--- src/rtl/uart_pkg.sv ---
// uart_pkg: shared state type and constants for uart_tx_arbiter (HDR state exists only with UART_ARB_HEADER_EN)
package uart_pkg;
  localparam int UART_ARB_MAX_REQ = 16;
  localparam logic [3:0] UART_ARB_HDR_TAG = 4'hA;
  typedef enum logic [2:0] {
    ARB,
    SEND,
    ISSUE,
    WAIT_START,
    WAIT_DONE
`ifdef UART_ARB_HEADER_EN
    , HDR
`endif
  } uart_arb_state_t;
endpackage

--- src/rtl/rr_arbiter.sv ---
// rr_arbiter: combinational one-hot round-robin picker starting the search at ptr_i
module rr_arbiter #(
  parameter int N  = 2,
  parameter int IW = $clog2(N)
) (
  input  logic [N-1:0]  req_i,
  input  logic [IW-1:0] ptr_i,
  output logic [N-1:0]  gnt_o,
  output logic [IW-1:0] idx_o
);
  logic [IW-1:0] lo, hi;
  logic          hit;
  // lowest request at or above ptr wins; otherwise wrap to the lowest request overall
  always_comb begin
    lo  = '0;
    hi  = '0;
    hit = 1'b0;
    for (int i = N - 1; i >= 0; i--) begin
      if (req_i[i]) lo = IW'(i);
      if (req_i[i] && i >= int'(ptr_i)) begin
        hi  = IW'(i);
        hit = 1'b1;
      end
    end
    idx_o = hit ? hi : lo;
    gnt_o = (|req_i) ? (N'(1) << idx_o) : '0;
  end
endmodule

--- src/rtl/uart_tx_arbiter.sv ---
// uart_tx_arbiter: packet-locked round-robin sharing of one UART transmitter; UART_ARB_HEADER_EN prefixes each packet with {A,id}
module uart_tx_arbiter
  import uart_pkg::*;
#(
  parameter int N_REQ         = 2,
  parameter int START_TIMEOUT = 64
) (
  input  logic               clk,
  input  logic               rst,
  input  logic [N_REQ-1:0]   req_valid,
  input  logic [N_REQ*8-1:0] req_data,
  input  logic [N_REQ-1:0]   req_last,
  output logic [N_REQ-1:0]   req_ready,
  output logic [N_REQ-1:0]   grant,
  output logic               tx_data_valid,
  output logic [7:0]         tx_data,
  input  logic               tx_busy,
  input  logic               err_clr,
  output logic               timeout_err
);
  localparam int IW = $clog2(N_REQ);
  localparam int CW = $clog2(START_TIMEOUT);

  uart_arb_state_t  state_q;
  logic [IW-1:0]    ptr_q, gidx_q, pick_idx, ptr_nxt;
  logic [N_REQ-1:0] grant_q, pick_gnt;
  logic [CW-1:0]    cnt_q;
  logic [7:0]       tx_data_q;
  logic             last_q, tx_data_valid_q, timeout_err_q;
  logic             accept, tmo, done;

  rr_arbiter #(.N(N_REQ), .IW(IW)) u_rr (
    .req_i (req_valid),
    .ptr_i (ptr_q),
    .gnt_o (pick_gnt),
    .idx_o (pick_idx)
  );

  assign accept        = state_q == SEND && !tx_busy && req_valid[gidx_q];
  assign req_ready     = accept ? grant_q : '0;
  assign tmo           = state_q == WAIT_START && !tx_busy && cnt_q == CW'(START_TIMEOUT - 1);
  assign done          = (state_q == WAIT_DONE && !tx_busy) || tmo;
  assign ptr_nxt       = (gidx_q == IW'(N_REQ - 1)) ? '0 : gidx_q + IW'(1);
  assign grant         = grant_q;
  assign tx_data_valid = tx_data_valid_q;
  assign tx_data       = tx_data_q;
  assign timeout_err   = timeout_err_q;

  // arbitration FSM; the start counter is zeroed as a byte is issued so it counts cycles since tx_data_valid
  always_ff @(posedge clk) begin
    if (rst) begin
      state_q         <= ARB;
      ptr_q           <= '0;
      gidx_q          <= '0;
      grant_q         <= '0;
      tx_data_valid_q <= 1'b0;
      tx_data_q       <= '0;
      timeout_err_q   <= 1'b0;
      last_q          <= 1'b0;
      cnt_q           <= '0;
    end else begin
      tx_data_valid_q <= 1'b0;
      cnt_q           <= (&cnt_q) ? cnt_q : cnt_q + CW'(1);
      timeout_err_q   <= tmo ? 1'b1 : (err_clr ? 1'b0 : timeout_err_q);
      case (state_q)
        ARB: if (|req_valid) begin
          grant_q <= pick_gnt;
          gidx_q  <= pick_idx;
`ifdef UART_ARB_HEADER_EN
          state_q <= HDR;
`else
          state_q <= SEND;
`endif
        end
`ifdef UART_ARB_HEADER_EN
        HDR: begin
          tx_data_q       <= {UART_ARB_HDR_TAG, 4'(gidx_q)};
          last_q          <= 1'b0;
          cnt_q           <= '0;
          tx_data_valid_q <= 1'b1;
          state_q         <= ISSUE;
        end
`endif
        SEND: if (accept) begin
          tx_data_q       <= req_data[{gidx_q, 3'b000} +: 8];
          last_q          <= req_last[gidx_q];
          cnt_q           <= '0;
          tx_data_valid_q <= 1'b1;
          state_q         <= ISSUE;
        end
        ISSUE: state_q <= WAIT_START;
        default: if (state_q == WAIT_START && tx_busy) state_q <= WAIT_DONE;
        else if (done) begin
          if (last_q) begin
            ptr_q   <= ptr_nxt;
            grant_q <= '0;
            state_q <= ARB;
          end else state_q <= SEND;
        end
      endcase
    end
  end
endmodule

--- config.mk ---
export PLATFORM = ihp-sg13g2
export DESIGN_NAME = uart_tx_arbiter
export DESIGN_NICKNAME = d
export VERILOG_FILES = /design/src/rtl/uart_pkg.sv /design/src/rtl/rr_arbiter.sv /design/src/rtl/uart_tx_arbiter.sv
export SDC_FILE = /design/constraint.sdc
export NUM_CORES = 1
export LEC_CHECK = 0
export BUFFER_PORTS_ARGS = -buffer_cell sg13g2_buf_2
export CORE_MARGIN = 35
export CORE_UTILIZATION = 40
export CTS_CLUSTER_DIAMETER = 120
export DETAILED_ROUTE_END_ITERATION = 16
export PLACE_DENSITY = 0.67
export SLEW_MARGIN = 20
export SYNTH_ARGS = -nofsm -noshare
export SYNTH_HDL_FRONTEND = slang
export SYNTH_SLANG_ARGS = --single-unit
export TNS_END_PERCENT = 10
--- constraint.sdc ---
create_clock -name clk -period 1 [get_ports clk]
set_clock_uncertainty 0.05 [all_clocks]
set_input_delay 0.2 -clock clk [delete_from_list [all_inputs] [get_ports clk]]
set_output_delay 0.2 -clock clk [all_outputs]
set_load 0.02 [all_outputs]
--- ihp-sg13g2_excerpts/config.mk ---
# Some lines of ihp-sg13g2/config.mk
# A value set with ?= is a default, which the design's own settings replace.
export DONT_USE_CELLS += \
sg13g2_lgcp_1 \
sg13g2_sighold \
sg13g2_slgcp_1 \
sg13g2_dfrbp_2
export IO_PLACER_V ?= Metal2
export IO_PLACER_H ?= Metal3
export CORE_MARGIN ?= 17.5
export PLACE_DENSITY ?= 0.65
export MIN_ROUTING_LAYER    ?= Metal2
export MAX_ROUTING_LAYER    ?= Metal5
--- ihp-sg13g2_excerpts/tech.lef ---
# Some lines of ihp-sg13g2/lef/sg13g2_tech.lef
LAYER Metal1
  TYPE ROUTING ;
  DIRECTION HORIZONTAL ;
  PITCH 0.42 ;
  WIDTH 0.16 ;
END Metal1
LAYER Metal2
  TYPE ROUTING ;
  DIRECTION VERTICAL ;
  PITCH 0.48 ;
  WIDTH 0.20 ;
END Metal2
LAYER Metal3
  TYPE ROUTING ;
  DIRECTION HORIZONTAL ;
  PITCH 0.42 ;
  WIDTH 0.20 ;
END Metal3
LAYER Metal4
  TYPE ROUTING ;
  DIRECTION VERTICAL ;
  PITCH 0.48 ;
  WIDTH 0.20 ;
END Metal4
LAYER Metal5
  TYPE ROUTING ;
  DIRECTION HORIZONTAL ;
  PITCH 0.42 ;
  WIDTH 0.20 ;
END Metal5
# Some lines of ihp-sg13g2/lef/sg13g2_stdcell.lef
SITE CoreSite
  CLASS CORE ;
  SIZE 0.48 BY 3.78 ;
END CoreSite
--- ihp-sg13g2_excerpts/setRC.tcl ---
# Some lines of ihp-sg13g2/setRC.tcl
# kohm/um and pF/um, for estimates until the routed wires are extracted.
set_layer_rc -layer Metal2 -resistance 2.53519E-03 -capacitance 1.69121E-04
set_layer_rc -layer Metal3 -resistance 1.54329E-03 -capacitance 1.82832E-04
set_layer_rc -layer Metal4 -resistance 6.31424E-04 -capacitance 1.66454E-04
set_layer_rc -layer Metal5 -resistance 6.84051E-04 -capacitance 8.57431E-05
set_wire_rc -signal -resistance 2.07259E-03 -capacitance 1.73072E-04
set_wire_rc -clock -resistance 2.48603E-03 -capacitance 1.44812E-04
--- ihp-sg13g2_excerpts/cells.lib ---
/* An excerpt, not the whole library; the values are those that the flow read. It holds, for a
   selection of cell families, the type with the most total area after synthesis (run 1). It also
   covers part of the worst setup path after synthesis (run 1). Delay tables are given for some arcs
   of that path. The other tables are samples, cut to their first index points. Everything else is
   left out. */
/* ihp-sg13g2/lib/sg13g2_stdcell_typ_1p20V_25C.lib */
library (sg13g2_stdcell_typ_1p20V_25C) {
  delay_model : table_lookup;
  capacitive_load_unit (1,pf);
  leakage_power_unit : "1pW";
  time_unit : "1ns";
  voltage_unit : "1V";
  nom_temperature : 25;
  nom_voltage : 1.2;
  operating_conditions (sg13g2_stdcell_typ_1p20V_25C) {
    process : 1;
    temperature : 25;
    voltage : 1.2;
  }
  lu_table_template (TIMING_DELAY_7x7ds1) {
    variable_1 : input_net_transition;
    variable_2 : total_output_net_capacitance;
  }
  power_lut_template (passive_POWER_7x1ds1) {
    variable_1 : input_transition_time;
  }
  cell (sg13g2_a21oi_1) {
    area : 9.072;
    cell_leakage_power : 114.477;
    pin (Y) {
      direction : "output";
      function : "!((A1*A2)+B1)";
    }
    pin (A1) {
      direction : "input";
      capacitance : 0.00301392;
    }
    pin (A2) {
      direction : "input";
      capacitance : 0.00304949;
    }
    pin (B1) {
      direction : "input";
      capacitance : 0.00287829;
    }
  }
  cell (sg13g2_and2_1) {
    area : 9.072;
    pin (X) {
      direction : "output";
      function : "(A*B)";
      timing () {
        related_pin : "B";
        timing_sense : positive_unate;
        timing_type : combinational;
        cell_rise (TIMING_DELAY_7x7ds1) {
          index_1 ("0.0186, 0.0966, 0.174, 0.3294, 0.6408, 1.263, 2.5074");
          index_2 ("0.001, 0.0234, 0.039, 0.0648, 0.108, 0.18, 0.3");
          values ( \
            "0.0708644, 0.139707, 0.183297, 0.254913, 0.374553, 0.573992, 0.906072", \
            "0.101782, 0.171414, 0.21506, 0.286705, 0.406499, 0.60576, 0.938076", \
            "0.12286, 0.19369, 0.237393, 0.309169, 0.428788, 0.628273, 0.960245", \
            "0.153264, 0.226618, 0.270243, 0.341977, 0.461873, 0.661303, 0.993491", \
            "0.194895, 0.275986, 0.319144, 0.390797, 0.510158, 0.709518, 1.04161", \
            "0.249501, 0.343695, 0.388548, 0.460117, 0.57928, 0.778562, 1.11102", \
            "0.321032, 0.436225, 0.485923, 0.559083, 0.679413, 0.879465, 1.2122" \
          );
        }
      }
    }
    pin (A) {
      direction : "input";
      capacitance : 0.00254256;
    }
    pin (B) {
      direction : "input";
      capacitance : 0.00253612;
    }
  }
  cell (sg13g2_dfrbpq_1) {
    area : 48.9888;
    cell_leakage_power : 510.516;
    pin (Q) {
      direction : "output";
      function : "IQ";
      timing () {
        related_pin : "CLK";
        timing_sense : non_unate;
        timing_type : rising_edge;
        cell_rise (TIMING_DELAY_7x7ds1) {
          index_1 ("0.0186, 0.0966, 0.174, 0.3294, 0.6408, 1.263, 2.5074");
          index_2 ("0.001, 0.0234, 0.039, 0.0648, 0.108, 0.18, 0.3");
          values ( \
            "0.156312, 0.221556, 0.264872, 0.336742, 0.456284, 0.655461, 0.98727", \
            "0.193883, 0.259702, 0.303134, 0.374646, 0.494267, 0.693571, 1.02603", \
            "0.219552, 0.28525, 0.328671, 0.400172, 0.519756, 0.718981, 1.05283", \
            "0.258003, 0.323679, 0.367198, 0.438686, 0.558207, 0.75734, 1.0894", \
            "0.313349, 0.378983, 0.422406, 0.494019, 0.613563, 0.812697, 1.14462", \
            "0.389671, 0.455303, 0.498808, 0.570266, 0.689911, 0.889149, 1.22102", \
            "0.492522, 0.55849, 0.601935, 0.673454, 0.793027, 0.992345, 1.32417" \
          );
        }
      }
    }
    pin (CLK) {
      direction : "input";
      capacitance : 0.00276968;
      internal_power () {
        rise_power (passive_POWER_7x1ds1) {
          index_1 ("0.0186, 0.0966");
          values ( \
            "0.0110468, 0.0106605" \
          );
        }
      }
    }
    pin (D) {
      direction : "input";
      capacitance : 0.00141962;
    }
    pin (RESET_B) {
      direction : "input";
      capacitance : 0.00508666;
    }
    ff (IQ,IQN) {
      clear : "RESET_B'";
      clocked_on : "CLK";
      next_state : "D";
    }
  }
  cell (sg13g2_mux2_1) {
    area : 18.144;
    cell_leakage_power : 246.339;
    pin (X) {
      direction : "output";
      function : "(!S*A0)+(S*A1)";
    }
    pin (A0) {
      direction : "input";
      capacitance : 0.00278055;
    }
    pin (A1) {
      direction : "input";
      capacitance : 0.00288461;
    }
    pin (S) {
      direction : "input";
      capacitance : 0.00505031;
    }
  }
  cell (sg13g2_nand3_1) {
    area : 9.072;
    cell_leakage_power : 87.1848;
    pin (Y) {
      direction : "output";
      function : "!(A*B*C)";
    }
    pin (A) {
      direction : "input";
      capacitance : 0.00287977;
    }
    pin (B) {
      direction : "input";
      capacitance : 0.00300949;
    }
    pin (C) {
      direction : "input";
      capacitance : 0.00297917;
    }
  }
  cell (sg13g2_nor2_1) {
    area : 7.2576;
    cell_leakage_power : 82.9235;
    pin (Y) {
      direction : "output";
      function : "!(A+B)";
    }
    pin (A) {
      direction : "input";
      capacitance : 0.00304068;
    }
    pin (B) {
      direction : "input";
      capacitance : 0.00291906;
    }
  }
  cell (sg13g2_nor2b_1) {
    area : 9.072;
    pin (Y) {
      direction : "output";
      function : "!(A+!B_N)";
      timing () {
        related_pin : "B_N";
        timing_sense : positive_unate;
        timing_type : combinational;
        cell_rise (TIMING_DELAY_7x7ds1) {
          index_1 ("0.0186, 0.0966, 0.174, 0.3294, 0.6408, 1.263, 2.5074");
          index_2 ("0.001, 0.0234, 0.039, 0.0648, 0.108, 0.18, 0.3");
          values ( \
            "0.0718906, 0.203199, 0.292994, 0.441362, 0.689935, 1.10338, 1.79305", \
            "0.105429, 0.236985, 0.327056, 0.475574, 0.724119, 1.13847, 1.82787", \
            "0.126989, 0.258726, 0.348764, 0.49739, 0.746092, 1.15988, 1.85035", \
            "0.15766, 0.290193, 0.380441, 0.529099, 0.777586, 1.19165, 1.88131", \
            "0.199678, 0.335331, 0.425212, 0.574097, 0.822785, 1.23694, 1.92687", \
            "0.257633, 0.399417, 0.489182, 0.638048, 0.887326, 1.3009, 1.99071", \
            "0.33249, 0.488753, 0.578974, 0.728364, 0.977157, 1.39116, 2.08124" \
          );
        }
      }
    }
    pin (A) {
      direction : "input";
      capacitance : 0.00292348;
    }
    pin (B_N) {
      direction : "input";
      capacitance : 0.00226593;
    }
  }
}
== Yosys cells after proc, flatten, opt, wreduce, memory -nomap -nowiden ==
Index checks and enable logic that the tools add are counted.
Word-level totals
  bits in registers: 24
  output and inout port bits: 14
  bits of input ports: 24
  logic and storage cells: 79
Cells by class
  $lt $le $gt $ge: 2
  muxes and demuxes: 28
  bitwise logic cells: 4
  equality and inequality tests: 8
  reductions and logical operators: 24
  shift-type cells: 2
  $add $sub $neg: 2
Operator list (count)
  two-way mux 6 bit: 3
  indexed part select 16 x 5 -> 8 bit: 1
  two-way mux 1 bit: 14
  two-way mux 3 bit: 4
  two-way mux 2 bit: 5
  case mux 3 bit (3 select lines): 1
  logical AND 1 bit: 7
  adder 6 x 1 -> 6 bit, second input constant: 1
  == test 3 x 2 -> 1 bit, second input constant: 2
  == test 6 bit, second input constant: 1
  AND reduction 6 bit: 1
  nonzero test 2 bit: 3
  OR reduction 2 bit: 3
  AND reduction 5 bit: 1
  nonzero test 5 bit: 1
  inequality test 2 bit, second input constant: 2
  inverter 1 bit: 4
  case mux 2 bit (2 select lines): 1
  AND reduction 2 bit: 2
  AND reduction 4 bit: 1
  == test 3 x 1 -> 1 bit, second input constant: 1
  == test 3 bit, second input constant: 1
  zero test 3 bit: 1
  AND reduction 3 bit: 1
  8 further kinds: 8

== Depth between registers and ports, before layout ==
Gate-level depths: netlist (run 1).
  word-level depth: 7
  depth in mapped cells: 5
  gate-level depth less buffers: 4

== Cells and area by module ==
A second synthesis (run 1) with hierarchy kept.
Second synthesis, totals
  cell total of the unflattened synthesis: 142
  area, all modules: 2375.0 um^2
By module, submodules not included
  uart_tx_arbiter: area an instance 2335.1 um^2, times used 1, cells an instance 137, sequential area each 1175.7 um^2
  rr_arbiter: area an instance 39.9 um^2, times used 1, cells an instance 5, sequential area each 0.0 um^2

== Worst setup path after synthesis (run 1) ==
No wires, ideal clock.
  kind: register -> output
  from: reg state_q[0]
  to: out req_ready[0]
  arrival: 0.792 ns
  cell stages (with the launch flop): 5
  required time: 0.750 ns
  slack: -0.042 ns
  cell sequence: dfrbpq_1 nor2b_1 and4_1 buf_2 and2_1
On the way
  longest elaborated chain between the ends: 4
RTL lines
  start: declaration: line uart_tx_arbiter.sv:24  | uart_arb_state_t state_q;
  start signal: assignment: line uart_tx_arbiter.sv:52  | state_q <= ARB;
  start signal: assignment: line uart_tx_arbiter.sv:72  | state_q <= SEND;
  start signal: assignment: line uart_tx_arbiter.sv:89  | state_q <= ISSUE;
  == test 3 x 1 -> 1 bit: line uart_tx_arbiter.sv:39  | assign accept = state_q == SEND && !tx_busy && req_valid[gidx_q];
  logical AND 1 bit (2 in series): line uart_tx_arbiter.sv:39
  two-way mux 2 bit: line uart_tx_arbiter.sv:40  | assign req_ready = accept ? grant_q : '0;
  end: declaration: line uart_tx_arbiter.sv:13  | output logic [N_REQ-1:0] req_ready,
Every way passes these cells.

== Worst setup path in the final report (run 1) ==
Same ends and word-level chain as after synthesis.

== Cells and area after synthesis (run 1), for the excerpt's cell types ==
Cells by type
  dfrbpq_1: count 24, total area 1175.7 um^2
  mux2_1: count 10, total area 181.4 um^2
  nor2_1: count 24, total area 174.2 um^2
  a21oi_1: count 14, total area 127.0 um^2
  nand3_1: count 6, total area 54.4 um^2
  and2_1: count 2, total area 18.1 um^2
  nor2b_1: count 2, total area 18.1 um^2
  other types (20): count 51, total area 508.0 um^2
  all cells: count 133, total area 2257.1 um^2

== Worst setup path after synthesis (run 1), arc by arc ==
No wires, ideal clock.
Launch
  kind: register -> output
  clock arrival at the launching flip-flop: 0.0000 ns
Arc by arc
  dfrbpq_1: timing arc CLK -> Q, transitions rise -> rise, input slew 0.0000 ns, fanout 6, output load 0.0180 pF, arc delay 0.1968 ns
  nor2b_1: timing arc B_N -> Y, transitions rise -> rise, input slew 0.0824 ns, fanout 3, output load 0.0088 pF, arc delay 0.1450 ns
  and4_1: timing arc D -> X, transitions rise -> rise, input slew 0.0989 ns, fanout 2, output load 0.0057 pF, arc delay 0.1855 ns
  buf_2: timing arc A -> X, transitions rise -> rise, input slew 0.0493 ns, fanout 10, output load 0.0291 pF, arc delay 0.1141 ns
  and2_1: timing arc B -> X, transitions rise -> rise, input slew 0.0703 ns, fanout 1, output load 0.0200 pF, arc delay 0.1502 ns
At the end point
  arrival: 0.7916 ns
  required time: 0.7500 ns
  slack: -0.0416 ns

==> flow_summary.ini, run 1 <==
[sta]
final_period_minus_worst_setup_slack_ns = 1.17
period_share_pct = 117
timing.fmax_mhz = 852
setup_ws_ns = -0.173
rsz_0062_raised_after_global_routing = true
drv_fanout = 0
setup-violations-final = 12
timing.slew.headroom_pct = 91.7
slew_at_the_pin_closest_to_its_max_slew_limit_ns = 0.208
finalMaxSlewViolations = 0
report.final.hold_viol_count = 0
setup-tns-final_ns = -0.668

[detailed_routing]
post_drt_wl_per_cell_um = 22.8
drc = 0
drt_pass1_iterations = 4
vias = 1129
wire_length_on_metal2_um = 2930
drt-vias-per-instance = 5.16
routed-wl-metal4_um = 29
antenna_left = 0
wl_metal3_um = 2040
drtIter0Drc = 54
wl_um = 5000

[worst_setup_path]
critical_path_buf_inv_count = 1
critPathTopFamily = simple AND/OR/NAND/NOR gates
ff2ff_setup_slack_ns = -0.06
reg2reg_from = gidx_q
class_of_the_most_critical_setup_path = reg2out
timing.rr.end = tx_data[5]
sort_of_element_at_the_start_of_the_critical_path = flop
critical_path_depth = 4
worst_setup_path_endpoint = req_ready[0]
timing.critical_path.slowest_stage_cell = sg13g2_dfrbpq_2
crit_path_max_incr_delay_ns = 0.20
worst-endpoint-arrival_ns = 0.92
required_ns = 0.75
reg2regPathDepth = 6
path_cells = nor2b_2 -> and4_1 -> and2_2 -> buf_8
worstSetupStartpoint = state_q[0]
critical_path.max_fanout = 4
element_type_at_the_critical_path_end = output port

[floorplanning]
placeableCoreArea_um2 = 5380
die_h_um = 145
die_area_um2 = 21100
die_width_um = 145
initial_utilization_pct = 42.0
top_level_ports = 38
taps = 0
std_cell_rows = 19

[run]
maxCapViolations = 0

[finish]
layout-drive-gt1-share_pct = 26.9
antenna_cells_inserted = 0
layout.nets = 245
num-fill-cells = 299
multi_input_area_um2 = 1040
syn2layout_area_growth_pct = 36.0
finalCoreUtilization_pct = 57.1
register_area_um2 = 1180
postLayoutCellArea_um2 = 3070

[global_route]
initial_antenna_violation_count = 0
grt_pass1_wl_um = 7490
grt_pass1_vias = 1185
globalRoute.totalOverflow = 0
grt.total_usage_pct = 3.16
grt_start_max_net_pins = 9

[synth]
netlist.top_cell.by_area = sg13g2_dfrbpq_1
sequential_fraction_of_the_synthesis_area_pct = 52.1
most_frequent_cells_after_synthesis = sg13g2_dfrbpq_1, sg13g2_nor2_1, sg13g2_a21oi_1, sg13g2_mux2_1, sg13g2_nor3_1
yosys-top-cells-area = sg13g2_dfrbpq_1, sg13g2_mux2_1, sg13g2_nor2_1, sg13g2_a21oi_1, sg13g2_nor3_1
syn_inst = 133
ys_ff_latch = 24
dominantRegCellSynth = sg13g2_dfrbpq_1
post_synth_instance_area_um2 = 2260
synth.yosys.warnings = 1
synth.lib_cells_used.distinct = 27
avgSynthCellArea_um2 = 17.0
synth_top_area_share_pct = 52.1

[placement]
io_buffers = 37
dpl.hpwl_um = 4240
placedInstanceArea_um2 = 2910
gpl.final_weighted_congestion = 0.546

[clock_tree]
hold_buffers = 0
cts.root.buffer_cell = sg13g2_buf_4
numCtsBuffers = 5
cts.sinks = 24
clk_transition_reported_paths_ns = 0.05
ctsHtreeMaxLevel = 2
tritoncts = done
cts-root-to-sink-buffers = 2
worst_skew_pair.late_latency_ns = 0.19

[run_status]
violations = negative setup slack
outcome = finished with violations

[pwr]
vdd_ir_drop_max_mv = 8.17
cellPowerDensity_nw_per_um2 = 652
power_uw = 2000
power.leakage_uw = 0.159

[min_path]
worst_hold_path_type = in2reg
## how the worst min path moves through the flow
stage | from | endpoint | slack (ns) | cells past startpoint
2_1_floorplan | ptr_q | ptr_q | 0.24 | 2
3_3_place_gp | timeout_err | timeout_err | 0.24 | 2
3_5_place_dp | timeout_err | timeout_err | 0.25 | 2
4_1_cts | rst | timeout_err | 0.13 | 2
5_1_grt | rst | timeout_err | 0.14 | 2
6_report | rst | timeout_err | 0.13 | 2
## worst register-to-register path, stage by stage, from the launching register on
cell             delay [ns]
sg13g2_dfrbpq_2        0.19
sg13g2_mux2_1          0.14
sg13g2_buf_1           0.08
sg13g2_nand4_1         0.19
sg13g2_buf_4           0.16
sg13g2_nor2_1          0.08
sg13g2_nor3_1          0.05
## layout make-up
cell class                 instances  area share (%)
sequential                        24            38.4
multi-input combinational        100            33.9
timing repair buffer              63            19.1
tie                               24            5.67
clock buffer                       5            2.36
inverter                           3           0.532
## cells by family (layout without fill, tap and decap cells)
kind of cell           after synthesis  in the layout  share of synthesized area (%)
AND/OR/NAND/NOR                     65             65                           25.8
flip-flops                          24             24                           52.1
AO/OA/AOI/OAI                       23             23                           10.0
multiplexers                        10             10                           8.04
buffers and inverters                8             71                           2.41
XOR/XNOR                             2              2                           1.29
other                                1             24                          0.322
## repair_timing
| item | CTS | global route |
|---|---|---|
| setup buffers | 2 | 1 |
| pin swaps | 4 | 7 |
| resized for setup | 5 | 7 |
| endpoints found under the setup margin | 10 | 23 |
| hold endpoints to repair | 0 | 0 |
## registers in the layout, summed over array words and instances (netlist names)
| name | count |
|---|---|
| last_q | 1 |
| timeout_err | 1 |
| state_q | 3 |
| tx_data_valid | 1 |
| grant | 2 |
| ptr_q | 1 |
| gidx_q | 1 |
| tx_data | 8 |
| cnt_q | 6 |
## layer usage
| layer | up-vias | global-route usage (%) | part of all wire, % |
|---|---|---|---|
| Metal2 | 476 | 8.08 | 59 |
| Metal3 | 9 | 4.89 | 41 |
| Metal1 | 644 | - | - |
| Metal4 | 0 | 0 | 0.58 |
| Metal5 | - | 0 | 0 |
## power by group
group / total [µW] / switching (µW) / internal [µW]
registers: 1380 / 19.4 / 1360
clock network: 384 / 199 / 185
logic: 241 / 122 / 119
total: 2000 / 341 / 1660
## metrics by stage
stage,setup slack (ns),hold slack (ns),cells
floorplan,-0.0105,0.240,156
global placement,-0.0319,0.242,211
detailed placement,-0.118,0.247,211
CTS,-0.181,0.132,218
global route,-0.215,0.136,219
finish,-0.173,0.134,219
## placed cells by master (no fill, tap or decap), types with 5 or more instances in the layout
master and instances:
sg13g2_nand4_1 5, sg13g2_a21oi_1 14, sg13g2_mux2_1 10, sg13g2_buf_2 40, sg13g2_nor2_1 23, sg13g2_nor3_1 9, sg13g2_buf_4 6, sg13g2_nand3_1 6
sg13g2_dfrbpq_1 22, sg13g2_buf_1 19, sg13g2_tiehi 24
Note: power is estimated with default switching activity, not from simulation.
==> run 2, diff against run 1 <==
--- a/config.mk
+++ b/config.mk
@@ -5,12 +5,13 @@
 export SDC_FILE = /design/constraint.sdc
 export NUM_CORES = 1
 export LEC_CHECK = 0
+export ABC_AREA = 1
 export BUFFER_PORTS_ARGS = -buffer_cell sg13g2_buf_2
-export CORE_MARGIN = 35
+export CORE_MARGIN = 18
 export CORE_UTILIZATION = 40
 export CTS_CLUSTER_DIAMETER = 120
 export DETAILED_ROUTE_END_ITERATION = 16
-export PLACE_DENSITY = 0.67
+export PLACE_DENSITY = 0.66
 export SLEW_MARGIN = 20
 export SYNTH_ARGS = -nofsm -noshare
 export SYNTH_HDL_FRONTEND = slang
==> flow_summary.ini, run 2 <==
[sta]
setup_ws_ns = -0.271
setup-tns-final_ns = -2.91
period_share_pct = 127
slew_at_the_pin_closest_to_its_max_slew_limit_ns = 0.154
report.final.hold_viol_count = 0
final_period_minus_worst_setup_slack_ns = 1.27
timing.slew.headroom_pct = 93.8
finalMaxSlewViolations = 0
timing.fmax_mhz = 787
drv_fanout = 0
setup-violations-final = 26
rsz_0062_raised_after_global_routing = true

[floorplanning]
die_h_um = 111
std_cell_rows = 19
die_width_um = 111
top_level_ports = 38
initial_utilization_pct = 42.2
placeableCoreArea_um2 = 5380
die_area_um2 = 12400
taps = 0

[pwr]
power.switching_uw = 737
relative_contribution_of_combinational_cells_to_total_power_pct = 33.4
power_frac_clock_pct = 13.5
share_seq_of_total_power_pct = 53.1
cell_internal_pwr_uw = 2120
switching_share_pct = 25.8
vdd_ir_drop_max_mv = 13.3
cellPowerDensity_nw_per_um2 = 858
power.leakage_uw = 0.143

[run]
maxCapViolations = 0

[finish]
layout.nets = 286
antenna_cells_inserted = 0
num-fill-cells = 306
finalCoreUtilization_pct = 61.9
syn2layout_area_growth_pct = 46.6
layout-drive-gt1-share_pct = 30.0
largest_register_ff_count = 8
most_common_library_cell_in_the_layout_ignoring_fill_and_taps = sg13g2_buf_2
most-common-layout-cells = sg13g2_buf_2, sg13g2_buf_1, sg13g2_o21ai_1, sg13g2_tiehi, sg13g2_dfrbpq_1

[worst_setup_path]
critical_path_buf_inv_count = 5
critPathTopFamily = buffers and inverters
worst-endpoint-arrival_ns = 1.02
sort_of_element_at_the_start_of_the_critical_path = flop
crit_path_max_incr_delay_ns = 0.20
class_of_the_most_critical_setup_path = reg2out
timing.critical_path.slowest_stage_cell = sg13g2_dfrbpq_2
element_type_at_the_critical_path_end = output port
required_ns = 0.75
critical_path.max_fanout = 4
path_cells = inv_4 -> nand3_1 -> inv_2 -> nand3_1 -> buf_2 -> buf_8 -> nor2b_2 -> buf_8

[clock_tree]
cts.sinks = 24
cts.root.buffer_cell = sg13g2_buf_4
ctsHtreeMaxLevel = 2
numCtsBuffers = 5
hold_buffers = 0
cts-root-to-sink-buffers = 2
tritoncts = done
clk_transition_reported_paths_ns = 0.05
worst_skew_pair.late_latency_ns = 0.19

[synth]
synth_top_area_share_pct = 51.8
syn_inst = 152
synth.lib_cells_used.distinct = 23
sequential_fraction_of_the_synthesis_area_pct = 51.8
avgSynthCellArea_um2 = 14.9
yosys-top-cells-area = sg13g2_dfrbpq_1, sg13g2_o21ai_1, sg13g2_nand2b_1, sg13g2_nand2_1, sg13g2_a21oi_1
most_frequent_cells_after_synthesis = sg13g2_dfrbpq_1, sg13g2_o21ai_1, sg13g2_nand2b_1, sg13g2_inv_1, sg13g2_nand2_1
post_synth_instance_area_um2 = 2270
netlist.top_cell.by_area = sg13g2_dfrbpq_1
dominantRegCellSynth = sg13g2_dfrbpq_1
ys_ff_latch = 24
synth.yosys.warnings = 1

[detailed_routing]
vias = 1277
drt-vias-per-instance = 4.91
drc = 0
drt_pass1_iterations = 4
post_drt_wl_per_cell_um = 19.0
antenna_left = 0
drtIter0Drc = 66
wl_um = 4930

[global_route]
grt_start_max_net_pins = 9
grt_pass1_vias = 1299
grt.total_usage_pct = 5.83
grt_pass1_wl_um = 7890
initial_antenna_violation_count = 0
globalRoute.totalOverflow = 0

[placement]
gpl.final_weighted_congestion = 0.484
dpl.hpwl_um = 3860
io_buffers = 37

[run_status]
outcome = finished with violations
violations = negative setup slack

[min_path]
worst_hold_path_type = in2reg
run 2: cell count changes in the layout (fill, tap and decap cells not counted), moves of 10 or more:
cell and change:
sg13g2_buf_1 +18, sg13g2_mux2_1 -10, sg13g2_nor2_1 -16, sg13g2_o21ai_1 +20, sg13g2_inv_1 +15, sg13g2_nand2b_1 +16
run 2: layout make-up:
| cell class | instances | area, µm² | share of cell area [%] |
|---|---|---|---|
| Clock buffer | 5 | 72.6 | 2.18 |
| Timing Repair Buffer | 84 | 782 | 23.5 |
| Sequential cell | 24 | 1180 | 35.4 |
| Multi-Input combinational cell | 102 | 994 | 29.9 |
| Tie cell | 24 | 174 | 5.23 |
| Inverter | 21 | 127 | 3.81 |
run 2: worst register-to-register path: stages, from the launching register on:
cell and delay (ns):
sg13g2_dfrbpq_2 0.20, sg13g2_inv_4 0.03, sg13g2_nand3_1 0.12, sg13g2_inv_2 0.05, sg13g2_nand3_1 0.09, sg13g2_buf_1 0.09, sg13g2_buf_1 0.07, sg13g2_a21oi_1 0.07
sg13g2_o21ai_1 0.08, sg13g2_buf_2 0.11, sg13g2_and2_1 0.09, sg13g2_nor3_2 0.06
run 2: power groups by stage:
stage	clock (µW)	sequential [µW]	combinational [µW]
finish	387	1520	954
global route	443	1520	1050
CTS	405	1510	828
detailed placement	0	1530	769
global placement	0	1530	740
floorplan	0	1560	441
run 2: path summary, 6_finish.rpt:
check / endpoint / startpoint / slack (ns) / depth (start not counted)
min reg2reg: tx_data[2] / tx_data[2] / 0.25 / 2
max reg2reg: state_q[0] / state_q[1] / -0.22 / 11
min: timeout_err / rst / 0.17 / 2
max: req_ready[0] / state_q[1] / -0.27 / 8
run 2: metal layers:
metal   vias up  GRT usage, %  routed length, µm
Metal1      698             -                  -
Metal4        0             0                127
Metal3       34          7.48               1740
Metal5        -             0                  0
Metal2      545          17.1               3060
run 2: logic make-up (layout without fill, tap and decap cells):
group	Yosys count	count (layout)	synth area share [%]
compound gates	36	36	14.5
xor+xnor	3	3	1.92
buf+inv	25	110	6.95
flops	24	24	51.8
other cells	1	24	0.319
simple gates	63	63	24.6
run 2: metrics by stage:
step | instance area [µm²] | instances | setup slack, ns | hold slack, ns | total power, µW
after floorplan | 2440 | 175 | -0.0800 | 0.241 | 2000
after CTS | 3190 | 256 | -0.279 | 0.147 | 2750
final | 3330 | 260 | -0.271 | 0.166 | 2860
after global placement | 3030 | 244 | -0.109 | 0.236 | 2270
after detailed placement | 3030 | 244 | -0.151 | 0.245 | 2300
after global routing | 3330 | 260 | -0.347 | 0.157 | 3020
run 2: what timing repair did:
item	CTS	global route
setup buffers	7	5
setup endpoints to repair	25	26
pin swaps	3	6
gates resized for setup	8	19
